[src/rtl/sprite_palette_lut_if.sv]
// rtl/sprite_palette_lut_if.sv - palette write, lookup, fade and flash signal bundle
interface sprite_palette_lut_if #(
  parameter int INDEX_W   = 4,
  parameter int CH_W      = 4,
  parameter int NUM_BANKS = 2
);
  localparam int BANK_W = (NUM_BANKS > 1) ? $clog2(NUM_BANKS) : 1;

  logic                wr_en;
  logic [BANK_W-1:0]   wr_bank;
  logic [INDEX_W-1:0]  wr_index;
  logic [3*CH_W-1:0]   wr_rgb;
  logic                in_valid;
  logic [BANK_W-1:0]   in_bank;
  logic [INDEX_W-1:0]  in_index;
  logic                fade_we;
  logic [3:0]          fade_level;
  logic                flash_start;
  logic                frame_tick;
  logic                out_valid;
  logic [3*CH_W-1:0]   out_rgb;
  logic                out_transparent;
  logic                flashing;

  modport master (
    output wr_en, wr_bank, wr_index, wr_rgb,
    output in_valid, in_bank, in_index,
    output fade_we, fade_level, flash_start, frame_tick,
    input  out_valid, out_rgb, out_transparent, flashing
  );

  modport slave (
    input  wr_en, wr_bank, wr_index, wr_rgb,
    input  in_valid, in_bank, in_index,
    input  fade_we, fade_level, flash_start, frame_tick,
    output out_valid, out_rgb, out_transparent, flashing
  );
endinterface

[src/rtl/sprite_palette_lut.sv]
// rtl/sprite_palette_lut.sv - multi-bank writable palette with transparency, fade and hit flash
module sprite_palette_lut #(
  parameter int INDEX_W      = 4,
  parameter int CH_W         = 4,
  parameter int NUM_BANKS    = 2,
  parameter int TRANSP_IDX   = 0,
  parameter int FLASH_FRAMES = 4
) (
  input  logic               clk,
  input  logic               rst_n,
  sprite_palette_lut_if.slave bus
);
  localparam int ENTRIES = 1 << INDEX_W;
  localparam int RGB_W   = 3 * CH_W;
  localparam int CNT_W   = $clog2(FLASH_FRAMES + 1);

  localparam logic [0:0] IDLE  = 1'b0;
  localparam logic [0:0] FLASH = 1'b1;

  logic [RGB_W-1:0] mem_q [NUM_BANKS][ENTRIES];
  logic [RGB_W-1:0] mem_d [NUM_BANKS][ENTRIES];

  logic             s1_valid_q, s1_valid_d;
  logic [RGB_W-1:0] s1_rgb_q, s1_rgb_d;
  logic             s1_transp_q, s1_transp_d;

  logic             out_valid_q, out_valid_d;
  logic [RGB_W-1:0] out_rgb_q, out_rgb_d;
  logic             out_transp_q, out_transp_d;

  logic [3:0]       fade_q, fade_d;
  logic [0:0]       state_q, state_d;
  logic [CNT_W-1:0] cnt_q, cnt_d;

  // Product fits in CH_W+4 bits since (L+1) <= 16; keeping the top CH_W bits is the >>4.
  function automatic logic [CH_W-1:0] fade_ch(input logic [CH_W-1:0] c, input logic [3:0] l);
    logic [CH_W+3:0] prod;
    prod = {4'b0, c} * (CH_W+4)'({1'b0, l} + 5'd1);
    return CH_W'(prod >> 4);
  endfunction

  always_comb begin
    mem_d = mem_q;
    if (bus.wr_en && (int'(bus.wr_bank) < NUM_BANKS))
      mem_d[bus.wr_bank][bus.wr_index] = bus.wr_rgb;
  end

  // Stage 1 reads mem_q, so a same-cycle write is not yet visible.
  always_comb begin
    s1_valid_d  = bus.in_valid;
    s1_rgb_d    = s1_rgb_q;
    s1_transp_d = s1_transp_q;
    if (bus.in_valid) begin
      s1_rgb_d    = (int'(bus.in_bank) < NUM_BANKS) ? mem_q[bus.in_bank][bus.in_index] : '0;
      s1_transp_d = (int'(bus.in_index) == TRANSP_IDX);
    end
  end

  always_comb begin
    out_valid_d  = s1_valid_q;
    out_rgb_d    = out_rgb_q;
    out_transp_d = out_transp_q;
    if (s1_valid_q) begin
      out_transp_d = s1_transp_q;
      if (s1_transp_q)
        out_rgb_d = '0;
      else if (state_q == FLASH)
        out_rgb_d = '1;
      else
        out_rgb_d = {fade_ch(s1_rgb_q[3*CH_W-1:2*CH_W], fade_q),
                     fade_ch(s1_rgb_q[2*CH_W-1:CH_W], fade_q),
                     fade_ch(s1_rgb_q[CH_W-1:0], fade_q)};
    end
  end

  always_comb begin
    fade_d = bus.fade_we ? bus.fade_level : fade_q;
  end

  // flash_start wins over a simultaneous frame_tick in either state.
  always_comb begin
    state_d = state_q;
    cnt_d   = cnt_q;
    case (state_q)
      IDLE: begin
        if (bus.flash_start) begin
          state_d = FLASH;
          cnt_d   = '0;
        end
      end
      default: begin
        if (bus.flash_start) begin
          cnt_d = '0;
        end else if (bus.frame_tick) begin
          if (cnt_q == CNT_W'(FLASH_FRAMES - 1)) begin
            state_d = IDLE;
            cnt_d   = '0;
          end else begin
            cnt_d = cnt_q + CNT_W'(1);
          end
        end
      end
    endcase
  end

  always_ff @(posedge clk or negedge rst_n) begin
    if (!rst_n) begin
      for (int b = 0; b < NUM_BANKS; b++)
        for (int i = 0; i < ENTRIES; i++)
          mem_q[b][i] <= '0;
      s1_valid_q   <= 1'b0;
      s1_rgb_q     <= '0;
      s1_transp_q  <= 1'b0;
      out_valid_q  <= 1'b0;
      out_rgb_q    <= '0;
      out_transp_q <= 1'b0;
      fade_q       <= 4'hF;
      state_q      <= IDLE;
      cnt_q        <= '0;
    end else begin
      mem_q        <= mem_d;
      s1_valid_q   <= s1_valid_d;
      s1_rgb_q     <= s1_rgb_d;
      s1_transp_q  <= s1_transp_d;
      out_valid_q  <= out_valid_d;
      out_rgb_q    <= out_rgb_d;
      out_transp_q <= out_transp_d;
      fade_q       <= fade_d;
      state_q      <= state_d;
      cnt_q        <= cnt_d;
    end
  end

  assign bus.out_valid       = out_valid_q;
  assign bus.out_rgb         = out_rgb_q;
  assign bus.out_transparent = out_transp_q;
  assign bus.flashing        = (state_q == FLASH);
endmodule

[src/flat_wrapper.sv]
// flat-port wrapper written by rule: the top's interface ports become plain ports
module sprite_palette_lut_flat 
#(
  parameter int INDEX_W      = 4,
  parameter int CH_W         = 4,
  parameter int NUM_BANKS    = 2,
  parameter int TRANSP_IDX   = 0,
  parameter int FLASH_FRAMES = 4
)
  (clk, rst_n, bus_wr_en, bus_wr_bank, bus_wr_index, bus_wr_rgb, bus_in_valid, bus_in_bank, bus_in_index, bus_fade_we, bus_fade_level, bus_flash_start, bus_frame_tick, bus_out_valid, bus_out_rgb, bus_out_transparent, bus_flashing);
  sprite_palette_lut_if #(.INDEX_W(INDEX_W), .CH_W(CH_W), .NUM_BANKS(NUM_BANKS)) bus_i ();
  input  logic clk;
  input  logic rst_n;
  input wire logic [$bits(bus_i.wr_en)-1:0] bus_wr_en;
  input wire logic [$bits(bus_i.wr_bank)-1:0] bus_wr_bank;
  input wire logic [$bits(bus_i.wr_index)-1:0] bus_wr_index;
  input wire logic [$bits(bus_i.wr_rgb)-1:0] bus_wr_rgb;
  input wire logic [$bits(bus_i.in_valid)-1:0] bus_in_valid;
  input wire logic [$bits(bus_i.in_bank)-1:0] bus_in_bank;
  input wire logic [$bits(bus_i.in_index)-1:0] bus_in_index;
  input wire logic [$bits(bus_i.fade_we)-1:0] bus_fade_we;
  input wire logic [$bits(bus_i.fade_level)-1:0] bus_fade_level;
  input wire logic [$bits(bus_i.flash_start)-1:0] bus_flash_start;
  input wire logic [$bits(bus_i.frame_tick)-1:0] bus_frame_tick;
  output wire logic [$bits(bus_i.out_valid)-1:0] bus_out_valid;
  output wire logic [$bits(bus_i.out_rgb)-1:0] bus_out_rgb;
  output wire logic [$bits(bus_i.out_transparent)-1:0] bus_out_transparent;
  output wire logic [$bits(bus_i.flashing)-1:0] bus_flashing;
  assign bus_i.wr_en = bus_wr_en;
  assign bus_i.wr_bank = bus_wr_bank;
  assign bus_i.wr_index = bus_wr_index;
  assign bus_i.wr_rgb = bus_wr_rgb;
  assign bus_i.in_valid = bus_in_valid;
  assign bus_i.in_bank = bus_in_bank;
  assign bus_i.in_index = bus_in_index;
  assign bus_i.fade_we = bus_fade_we;
  assign bus_i.fade_level = bus_fade_level;
  assign bus_i.flash_start = bus_flash_start;
  assign bus_i.frame_tick = bus_frame_tick;
  assign bus_out_valid = bus_i.out_valid;
  assign bus_out_rgb = bus_i.out_rgb;
  assign bus_out_transparent = bus_i.out_transparent;
  assign bus_flashing = bus_i.flashing;
  sprite_palette_lut #(.INDEX_W(INDEX_W), .CH_W(CH_W), .NUM_BANKS(NUM_BANKS), .TRANSP_IDX(TRANSP_IDX), .FLASH_FRAMES(FLASH_FRAMES)) u_core (.clk(clk), .rst_n(rst_n), .bus(bus_i));
endmodule
[config.mk]
export PLATFORM = asap7
export DESIGN_NAME = sprite_palette_lut_flat
export DESIGN_NICKNAME = d
export VERILOG_FILES = /design/src/rtl/sprite_palette_lut_if.sv /design/src/rtl/sprite_palette_lut.sv /design/src/flat_wrapper.sv
export SDC_FILE = /design/constraint.sdc
export NUM_CORES = 1
export LEC_CHECK = 0
export BUFFER_PORTS_ARGS = -buffer_cell BUFx4_ASAP7_75t_R
export CORE_ASPECT_RATIO = 0.9
export CORE_UTILIZATION = 31
export CORNER = TC
export DETAILED_ROUTE_END_ITERATION = 12
export HOLD_SLACK_MARGIN = 12.0
export PLACE_DENSITY = 0.57
export RECOVER_POWER = 100
export SETUP_SLACK_MARGIN = 30.0
export SLEW_MARGIN = 20
export SYNTH_ARGS = -nofsm -noshare
export SYNTH_HDL_FRONTEND = slang
export SYNTH_SLANG_ARGS = --single-unit
[constraint.sdc]
# times in ps, capacitances in fF
create_clock -name clk -period 620 [get_ports clk]
set_input_delay 62 -clock clk [delete_from_list [all_inputs] [get_ports clk]]
set_output_delay 62 -clock clk [all_outputs]
set_load 2 [all_outputs]
==> results of run 1 <==
cell usage after synthesis (3+ instances only):
cell	count
OA211x2	155
BUFx6f	4
AND3x1	43
MAJx2	4
OR4x1	40
OA22x2	3
AOI211x1	32
XOR2x2	6
OAI21x1	15
OR2x2	47
BUFx4f	3
AO32x1	3
AOI21x1	26
AO21x1	335
FAx1	12
XNOR2x2	7
AO221x1	12
INVx1	145
NOR2x1	210
DFFASRHQNx1	420
AND4x1	15
BUFx12f	4
BUFx2	211
AND2x2	96
OR3x1	30
NAND2x1	268
OA21x2	212
INVx2	6
BUFx3	15
OA33x2	6
NOR3x1	3
OR5x1	7
XNOR2x1	4
OAI22x1	4
report_power, final:
group	internal [uW]	leakage (uW)	switching (uW)
logic	372	0.145	313
clock network	311	0.0148	290
registers	953	0.0784	118
total	1640	0.238	721
cells in the final DEF, fill, tap and decap left out, types with 43 or more instances in the layout:
| master | netlist | layout |
|---|---|---|
| DFFASRHQNx1 | 420 | 420 |
| TIEHIx1 | 1 | 420 |
| AO21x1 | 335 | 335 |
| NAND2x1 | 268 | 268 |
| OA21x2 | 212 | 212 |
| NOR2x1 | 210 | 210 |
| OA211x2 | 155 | 155 |
| INVx1 | 145 | 145 |
| AND2x2 | 96 | 96 |
| OR2x2 | 47 | 47 |
| BUFx2 | 211 | 45 |
| AND3x1 | 43 | 43 |
state kept, by name, summed over array words and instances (netlist names):
signal and count:
u_core.bus.out_valid 1, u_core.cnt_q 3, u_core.mem_q 384, u_core.s1_transp_q 1
u_core.bus.flashing 1, u_core.bus.out_rgb 12, u_core.s1_rgb_q 12, u_core.fade_q 4
u_core.bus.out_transparent 1, u_core.out_valid_d 1
per-layer routing:
layer / GRT usage / part of all wire / wire length [um] / up-vias
M7: 0 / 0 / 0 / -
M6: 0 / 0 / 0 / 0
M5: 0.00915 / 0.016 / 131 / 0
M4: 0.0125 / 0.077 / 621 / 64
M3: 0.150 / 0.49 / 3900 / 1124
M2: 0.193 / 0.42 / 3370 / 13675
M1: - / - / - / 8371
worst max-delay path by stage:
stage / cells after the start / endpoint / from
after CTS: 14 / u_core.bus.out_rgb[9] / u_core.fade_q[0]
after global routing: 13 / u_core.bus.out_rgb[2] / u_core.fade_q[1]
after detailed placement: 14 / u_core.bus.out_rgb[9] / u_core.fade_q[0]
after floorplan: 16 / u_core.bus.out_rgb[9] / u_core.fade_q[2]
after global placement: 14 / u_core.bus.out_rgb[9] / u_core.fade_q[0]
final: 13 / u_core.bus.out_rgb[2] / u_core.fade_q[1]
cells by family after synthesis:
logic type / after synthesis
AO/OA/AOI/OAI: 817
XOR/XNOR: 17
adder cells (fa/ha/maj): 16
buffers and inverters: 388
flip-flops: 420
other: 1
AND/OR/NAND/NOR: 766
final cells by class:
cell class / instances / area, um2
fillers: 5165 / 727
tie cells: 420 / 18.4
well taps: 291 / 8.49
multi-input cells: 1616 / 160
repair buffers: 103 / 9.32
flip-flops and latches: 420 / 159
clock inverters: 6 / 0.831
inverters: 151 / 6.69
clock buffers: 36 / 9.10
critical path: stages (launching register included):
cell and delay, ps:
DFFASRHQNx1 79, BUFx2 51, XOR2x2 52, NAND2x1 16, FAx1 97, NAND2x1 35, INVx1 25, OA22x2 39
FAx1 33, FAx1 28, XOR2x2 41, XNOR2x1 21, OA21x2 23, AO21x2 16
repair_timing:
action                     4_1_cts  5_1_grt
setup buffers                    0        1
hold endpoints to repair        85        0
hold buffers                    21        0
setup endpoints to repair        0        1
per-stage QoR:
stage / worst slack [ps] / hold slack [ps] / cells
3_3_place_gp: 61.7 / 69.5 / 2977
5_1_grt: 20.9 / 15.0 / 3043
4_1_cts: 49.9 / 13.2 / 3040
6_report: 41.9 / 19.6 / 3043
3_5_place_dp: 56.7 / 69.5 / 2977
2_1_floorplan: 42.0 / 35.3 / 2844
==> results.yml, run 1 <==
status:
  outcome: "finished, violations left"
  violations: "max-capacitance violations, max-slew violations"
synthesis:
  yosysTopAreaCellShare: 0.461
  synthArstFlopShare: 1.00
  synth_compound_area_frac: 0.249
  synthTopCellsByArea: "DFFASRHQNx1, AO21x1, NAND2x1"
  synth_comb_area_leader: "compound AO/OA/AOI/OAI gates"
  yosys.area_share.simple: 0.199
  synth_area_um2: 345
  synth_xor_area_frac: 0.00807
  yosysTopAreaCell: "DFFASRHQNx1"
  syn_inst: 2425
  syn_area_per_cell_um2: 0.142
  ys.flop_type: "DFFASRHQNx1"
  synth-seq-area-share: 0.461
  synth_cell_type_count: 50
  synth_fa_ha_area_frac: 0.00862
  ys_ff_latch: 420
  yosysWarnings: 1
cts:
  clk_latency_ps: 102
  cts_tree: "built"
  clk_pin_slew_worst_paths_ps: 18
  htreeDepth: 1
  cts-root-buf: "BUFx8"
  cts_made_buffers: 24
  numClockSinks: 420
  ctsLongestPathBuffers: 3
sta:
  slew-limit-headroom: -1.27
  finalSetupViolations: 0
  slew_violations: 384
  clock.fmax_mhz: 1730
  worstMarginPinSlew_ps: 725
  finClkSkew_ps: 12.9
  final_hold_viol_count: 0
  setup_tns_ps: 0
  finalCriticalPeriod_ps: 578
  rsz0062_at_grt: "false"
  period_share: 0.932
grt:
  grt_pass1_wl_um: 12000
  grt_usage: 0.0746
  grt_pass1_vias: 19801
  overflow: 0
  grt_max_degree: 149
route:
  totalWireLength_um: 8030
  viasPerCell: 7.64
  wl_per_cell_um: 2.64
  remaining_drc_errors: 0
  antenna_left: 0
  drtIter0Drc: 494
  dr.pass1.iters: 4
  vias: 23234
setup_path:
  crit_type: "reg -> reg"
  cp-start-kind: "flip-flop"
  worst-path-max-fanout: 14
  required_ps: 703
  rr_endpoint: "u_core.bus.out_rgb[2]"
  rrSetupSlack_ps: 42
  r2r-start: "u_core.fade_q[1]"
  r2r_cells: 13
  worst_ep_arrival_time_ps: 661
  end_kind: "flip-flop"
floorplan:
  coreArea_um2: 1100
  floorplan.initialDensity: 0.314
  die_w_um: 37.2
  boundaryPins: 48
  rows: 116
  dieHeight_um: 33.7
  dieArea_um2: 1250
placed_design:
  place_congestion: 0.557
  portBuffers: 47
  place_area_um2: 362
  hpwlAfterDp_um: 4810
worst_hold_path:
  hold_start: "bus_wr_rgb[4]"
  hold_class: "in -> reg"
  hold_depth: 2
  min_to: "u_core.mem_q[244]"
power:
  leakagePower_uw: 0.238
  p_total_uw: 2360
  p_per_area_nw_per_um2: 6330
  peakVddDrop_v: 0.00200
layout:
  utilization: 0.339
  fin_area_um2: 372
  drive_gt1_frac: 0.254
  area_delta_synth_final_pct: 7.94
  n_antenna_cell: 0
  nets: 2781
job:
  maxCapViolCount: 1
Power figures use the tool's default switching activity.
==> inputs of run 2 (changes only) <==
Settings changed: CORE_ASPECT_RATIO 0.9 to unset.
==> results.yml, run 2 (synthesized netlist as in run 1, its figures left out) <==
status:
  outcome: "finished, violations left"
  violations: "max-capacitance violations, max-slew violations"
sta:
  worstMarginPinSlew_ps: 508
  finalCriticalPeriod_ps: 581
  final_hold_viol_count: 0
  rsz0062_at_grt: "true"
  finClkSkew_ps: 12.3
  clock.fmax_mhz: 1720
  slew_violations: 296
  period_share: 0.937
  finalSetupViolations: 0
  setup_tns_ps: 0
  slew-limit-headroom: -0.586
power:
  switching_share: 0.307
  p_int_uw: 1650
  p_per_area_nw_per_um2: 6330
  leakagePower_uw: 0.241
  peakVddDrop_v: 0.00260
  p_seq_frac: 0.451
  combPwrFrac: 0.290
  p_clk_frac: 0.259
  p_switching_uw: 730
floorplan:
  floorplan.initialDensity: 0.312
  die_w_um: 35.4
  dieHeight_um: 35.4
  rows: 123
  dieArea_um2: 1250
  boundaryPins: 48
  coreArea_um2: 1110
setup_path:
  crit_type: "reg -> reg"
  worst_ep_arrival_time_ps: 659
  cp-start-kind: "flip-flop"
  r2r-start: "u_core.fade_q[2]"
  worst-path-max-fanout: 12
  required_ps: 699
  end_kind: "flip-flop"
  crit_start: "u_core.fade_q[2]"
placed_design:
  placed_cells: 3005
  portBuffers: 47
  place_congestion: 0.566
  hpwlAfterDp_um: 4980
route:
  remaining_drc_errors: 0
  wl_per_cell_um: 2.66
  totalWireLength_um: 8200
  drtIter0Drc: 621
  dr.pass1.iters: 4
  vias: 23558
  viasPerCell: 7.63
  antenna_left: 0
grt:
  overflow: 0
  grt_max_degree: 122
  grt_usage: 0.0769
  grt_pass1_wl_um: 12200
  grt_pass1_vias: 20199
cts:
  cts_made_buffers: 25
  numClockSinks: 420
  ctsLongestPathBuffers: 3
  clk_latency_ps: 103
  cts-root-buf: "BUFx8"
  clk_pin_slew_worst_paths_ps: 20
  cts_tree: "built"
  htreeDepth: 1
layout:
  fin_cells: 3086
  regArea_um2: 159
  largest_reg_flops: 384
  multiInputGateArea_um2: 160
  utilization: 0.339
  final_cell_mix: "DFFASRHQNx1, TIEHIx1, AO21x1"
  area_delta_synth_final_pct: 8.76
  n_antenna_cell: 0
  nets: 2806
  n_fill_cell: 5241
  drive_gt1_frac: 0.261
  largest_register: "u_core.mem_q"
worst_hold_path:
  hold_start: "bus_wr_rgb[2]"
  hold_class: "in -> reg"
job:
  maxCapViolCount: 1
==> run 2: path summary, 6_finish.rpt <==
| path | endpoint | slack [ps] | cells past startpoint |
|---|---|---|---|
| max in group asynchronous | u_core.mem_q[75] | 260 | 6 |
| min reg2reg | u_core.mem_q[81] | 69 | 2 |
| max | u_core.bus.out_rgb[2] | 39 | 13 |
| min in group asynchronous | u_core.fade_q[1] | 54 | 5 |
| max reg2reg | u_core.bus.out_rgb[2] | 39 | 13 |
| min | u_core.mem_q[266] | 18 | 2 |
==> run 2: critical path: stages, from the launching register on <==
cell	delay, ps
DFFASRHQNx1	89
NOR3x2	32
BUFx2	44
OR3x1	42
FAx1	96
NAND2x1	37
INVx2	19
OA22x2	37
FAx1	33
FAx1	28
XOR2x2	41
XNOR2x1	21
OA21x2	23
AO21x2	16
==> run 2: what timing repair did <==
item,in CTS,in global routing
hold buffers,24,0
hold endpoints to repair,105,0
setup buffers,0,4
endpoints found under the setup margin,0,2
==> run 2: metrics by stage <==
step | hold slack [ps] | instance area, um2 | power (uW) | setup slack [ps]
global placement | 69.6 | 363 | 1770 | 51.7
floorplan | 35.3 | 363 | 1690 | 42.0
global route | 14.1 | 375 | 2450 | 15.2
detailed placement | 69.5 | 363 | 1770 | 50.4
finish | 18.3 | 375 | 2380 | 39.0
CTS | 14.2 | 375 | 2380 | 42.5
==> run 2: cell type report <==
| cell class | count | area share |
|---|---|---|
| Multi-Input combinational cell | 1616 | 0.427 |
| Clock inverter | 7 | 0.00245 |
| Clock buffer | 37 | 0.0249 |
| Tie cell | 420 | 0.0489 |
| Inverter | 151 | 0.0178 |
| Tap cell | 308 | 0.0239 |
| Sequential cell | 420 | 0.424 |
| Timing Repair Buffer | 127 | 0.0305 |
==> run 2: metal layers <==
layer / share of wire / global-route usage / wire length (um) / up-vias
M1: - / - / - / 8422
M2: 0.41 / 0.195 / 3390 / 13881
M3: 0.48 / 0.153 / 3970 / 1161
M4: 0.082 / 0.0162 / 669 / 92
M5: 0.021 / 0.0114 / 169 / 2
M6: 0 / 0 / 0 / 0
M7: 0 / 0 / 0 / -
==> run 2: power by group through the flow <==
stage	clock network [uW]	registers, uW	logic [uW]
final	616	1070	689
after global routing	649	1080	726
after CTS	624	1070	689
after detailed placement	0	1090	682
after global placement	0	1090	679
after floorplan	0	1070	616
==> inputs of run 3 (changes only) <==
Settings changed: PLACE_DENSITY 0.57 to 0.51, SKIP_CTS_REPAIR_TIMING set to 1.
==> results.yml, run 3 (synthesized netlist as in run 1, its figures left out) <==
status:
  outcome: "finished, violations left"
  violations: "max-capacitance violations, max-slew violations"
layout:
  largest_reg_flops: 384
  n_antenna_cell: 0
  drive_gt1_frac: 0.259
  area_delta_synth_final_pct: 8.53
  largest_register: "u_core.mem_q"
  final_cell_mix: "DFFASRHQNx1, TIEHIx1, AO21x1"
  nets: 2796
cts:
  clk_latency_ps: 102
  clk_pin_slew_worst_paths_ps: 21
  cts_made_buffers: 26
  ctsLongestPathBuffers: 3
  numClockSinks: 420
  htreeDepth: 1
  cts-root-buf: "BUFx8"
  cts_tree: "built"
sta:
  finalSetupViolations: 0
  timing.hold.ws_ps: 16.9
  worstMarginPinSlew_ps: 624
  finClkSkew_ps: 10.2
  clock.fmax_mhz: 1710
  final_hold_viol_count: 0
  slew_violations: 297
  rsz0062_at_grt: "false"
  period_share: 0.944
  layout_setup_ws_ps: 34.9
  setup_tns_ps: 0
  slew-limit-headroom: -0.950
  finalCriticalPeriod_ps: 585
grt:
  overflow: 0
  grt_pass1_wl_um: 12600
  grt_usage: 0.0784
  grt_pass1_vias: 21038
  grt_max_degree: 113
power:
  p_int_uw: 1660
  leakagePower_uw: 0.240
  p_seq_frac: 0.447
  p_clk_frac: 0.265
  combPwrFrac: 0.288
  p_switching_uw: 740
  p_per_area_nw_per_um2: 6410
  peakVddDrop_v: 0.00247
  switching_share: 0.309
  p_total_uw: 2400
setup_path:
  cp-start-kind: "input port"
  worst_ep_arrival_time_ps: 674
  crit_type: "in -> reg"
  end_kind: "flip-flop"
  critPathMaxStageDelay_ps: 255
  slowest_stage: "INVx1"
  crit_top_cell: "OA211x2"
  required_ps: 709
  cp_cell_sequence: "BUFx5 > INVx1 > BUFx2 > NAND2x1 > OA211x2 > OR4x1 > OA211x2 > AO21x1"
  worst-path-max-fanout: 68
placed_design:
  hpwlAfterDp_um: 5300
  place_congestion: 0.546
  pre_cts_slack_ps: 41.7
  portBuffers: 47
route:
  antenna_left: 0
  viasPerCell: 7.73
  wl_m4_um: 582
  remaining_drc_errors: 0
  top_layer_used: "M5"
  dr.pass1.iters: 4
  wl_per_cell_um: 2.74
  wl_m2_um: 3410
  drtIter0Drc: 633
  totalWireLength_um: 8440
  wl_m3_um: 4320
  vias: 23806
floorplan:
  dieArea_um2: 1250
  dieHeight_um: 35.4
  coreArea_um2: 1110
  boundaryPins: 48
  rows: 123
  die_w_um: 35.4
  floorplan.initialDensity: 0.312
job:
  maxCapViolCount: 1
worst_hold_path:
  hold_class: "in -> reg"
-- run 3: cell types whose count changed in the layout (fill, tap and decap cells not counted), sizes merged --
cell     previous run  this run
CKINVDC             1         0
INV               157       162
BUF               164       153
-- run 3: final timing paths --
kind                                   from               endpoint  slack, ps  depth (start not counted)
min in group asynchronous             rst_n      u_core.mem_q[184]         54                          4
setup / recovery                bus_in_bank     u_core.s1_rgb_q[6]         35                          8
hold / removal                bus_wr_rgb[7]      u_core.mem_q[223]         17                          2
hold reg to reg            u_core.mem_q[92]       u_core.mem_q[92]         69                          2
setup reg to reg           u_core.fade_q[0]  u_core.bus.out_rgb[9]         48                         13
max in group asynchronous             rst_n      u_core.mem_q[247]        229                          5
-- run 3: critical path: cells and delay by family --
| kind | cells | cell delay, ps |
|---|---|---|
| and+or+nand+nor | 2 | 61 |
| buffers and inverters | 3 | 399 |
| AOI/OAI and AO/OA | 3 | 108 |
-- run 3: area by class of cell --
type                       instances  area [um2]
tap                              308        8.98
clock inverter                    11       0.933
inverter                         151        6.68
fill                            5188         732
sequential                       420         159
tie                              420        18.4
timing repair buffer             116        10.3
multi-input combinational       1616         160
clock buffer                      37        9.68
-- run 3: stage by stage --
| stage | std cells | utilization | area [um2] |
|---|---|---|---|
| final | 3079 | 0.338 | 375 |
| after global routing | 3079 | 0.338 | 375 |
| after CTS | 3054 | 0.338 | 374 |
| after detailed placement | 3006 | 0.328 | 363 |
| after global placement | 3006 | 0.328 | 363 |
| after floorplan | 2844 | - | 363 |
-- run 3: power by group through the flow --
stage          clock [uW]  combinational [uW]  sequential (uW)
2_1_floorplan           0                 616             1070
3_3_place_gp            0                 679             1090
3_5_place_dp            0                 686             1090
4_1_cts               646                 689             1070
5_1_grt               670                 727             1080
6_report              636                 691             1070
-- run 3: per-layer routing --
layer  vias up  global-route usage
M7           -                   0
M6           0                   0
M5           0             0.00941
M4          73              0.0103
M3        1208               0.167
M2       14120               0.193
M1        8405                   -
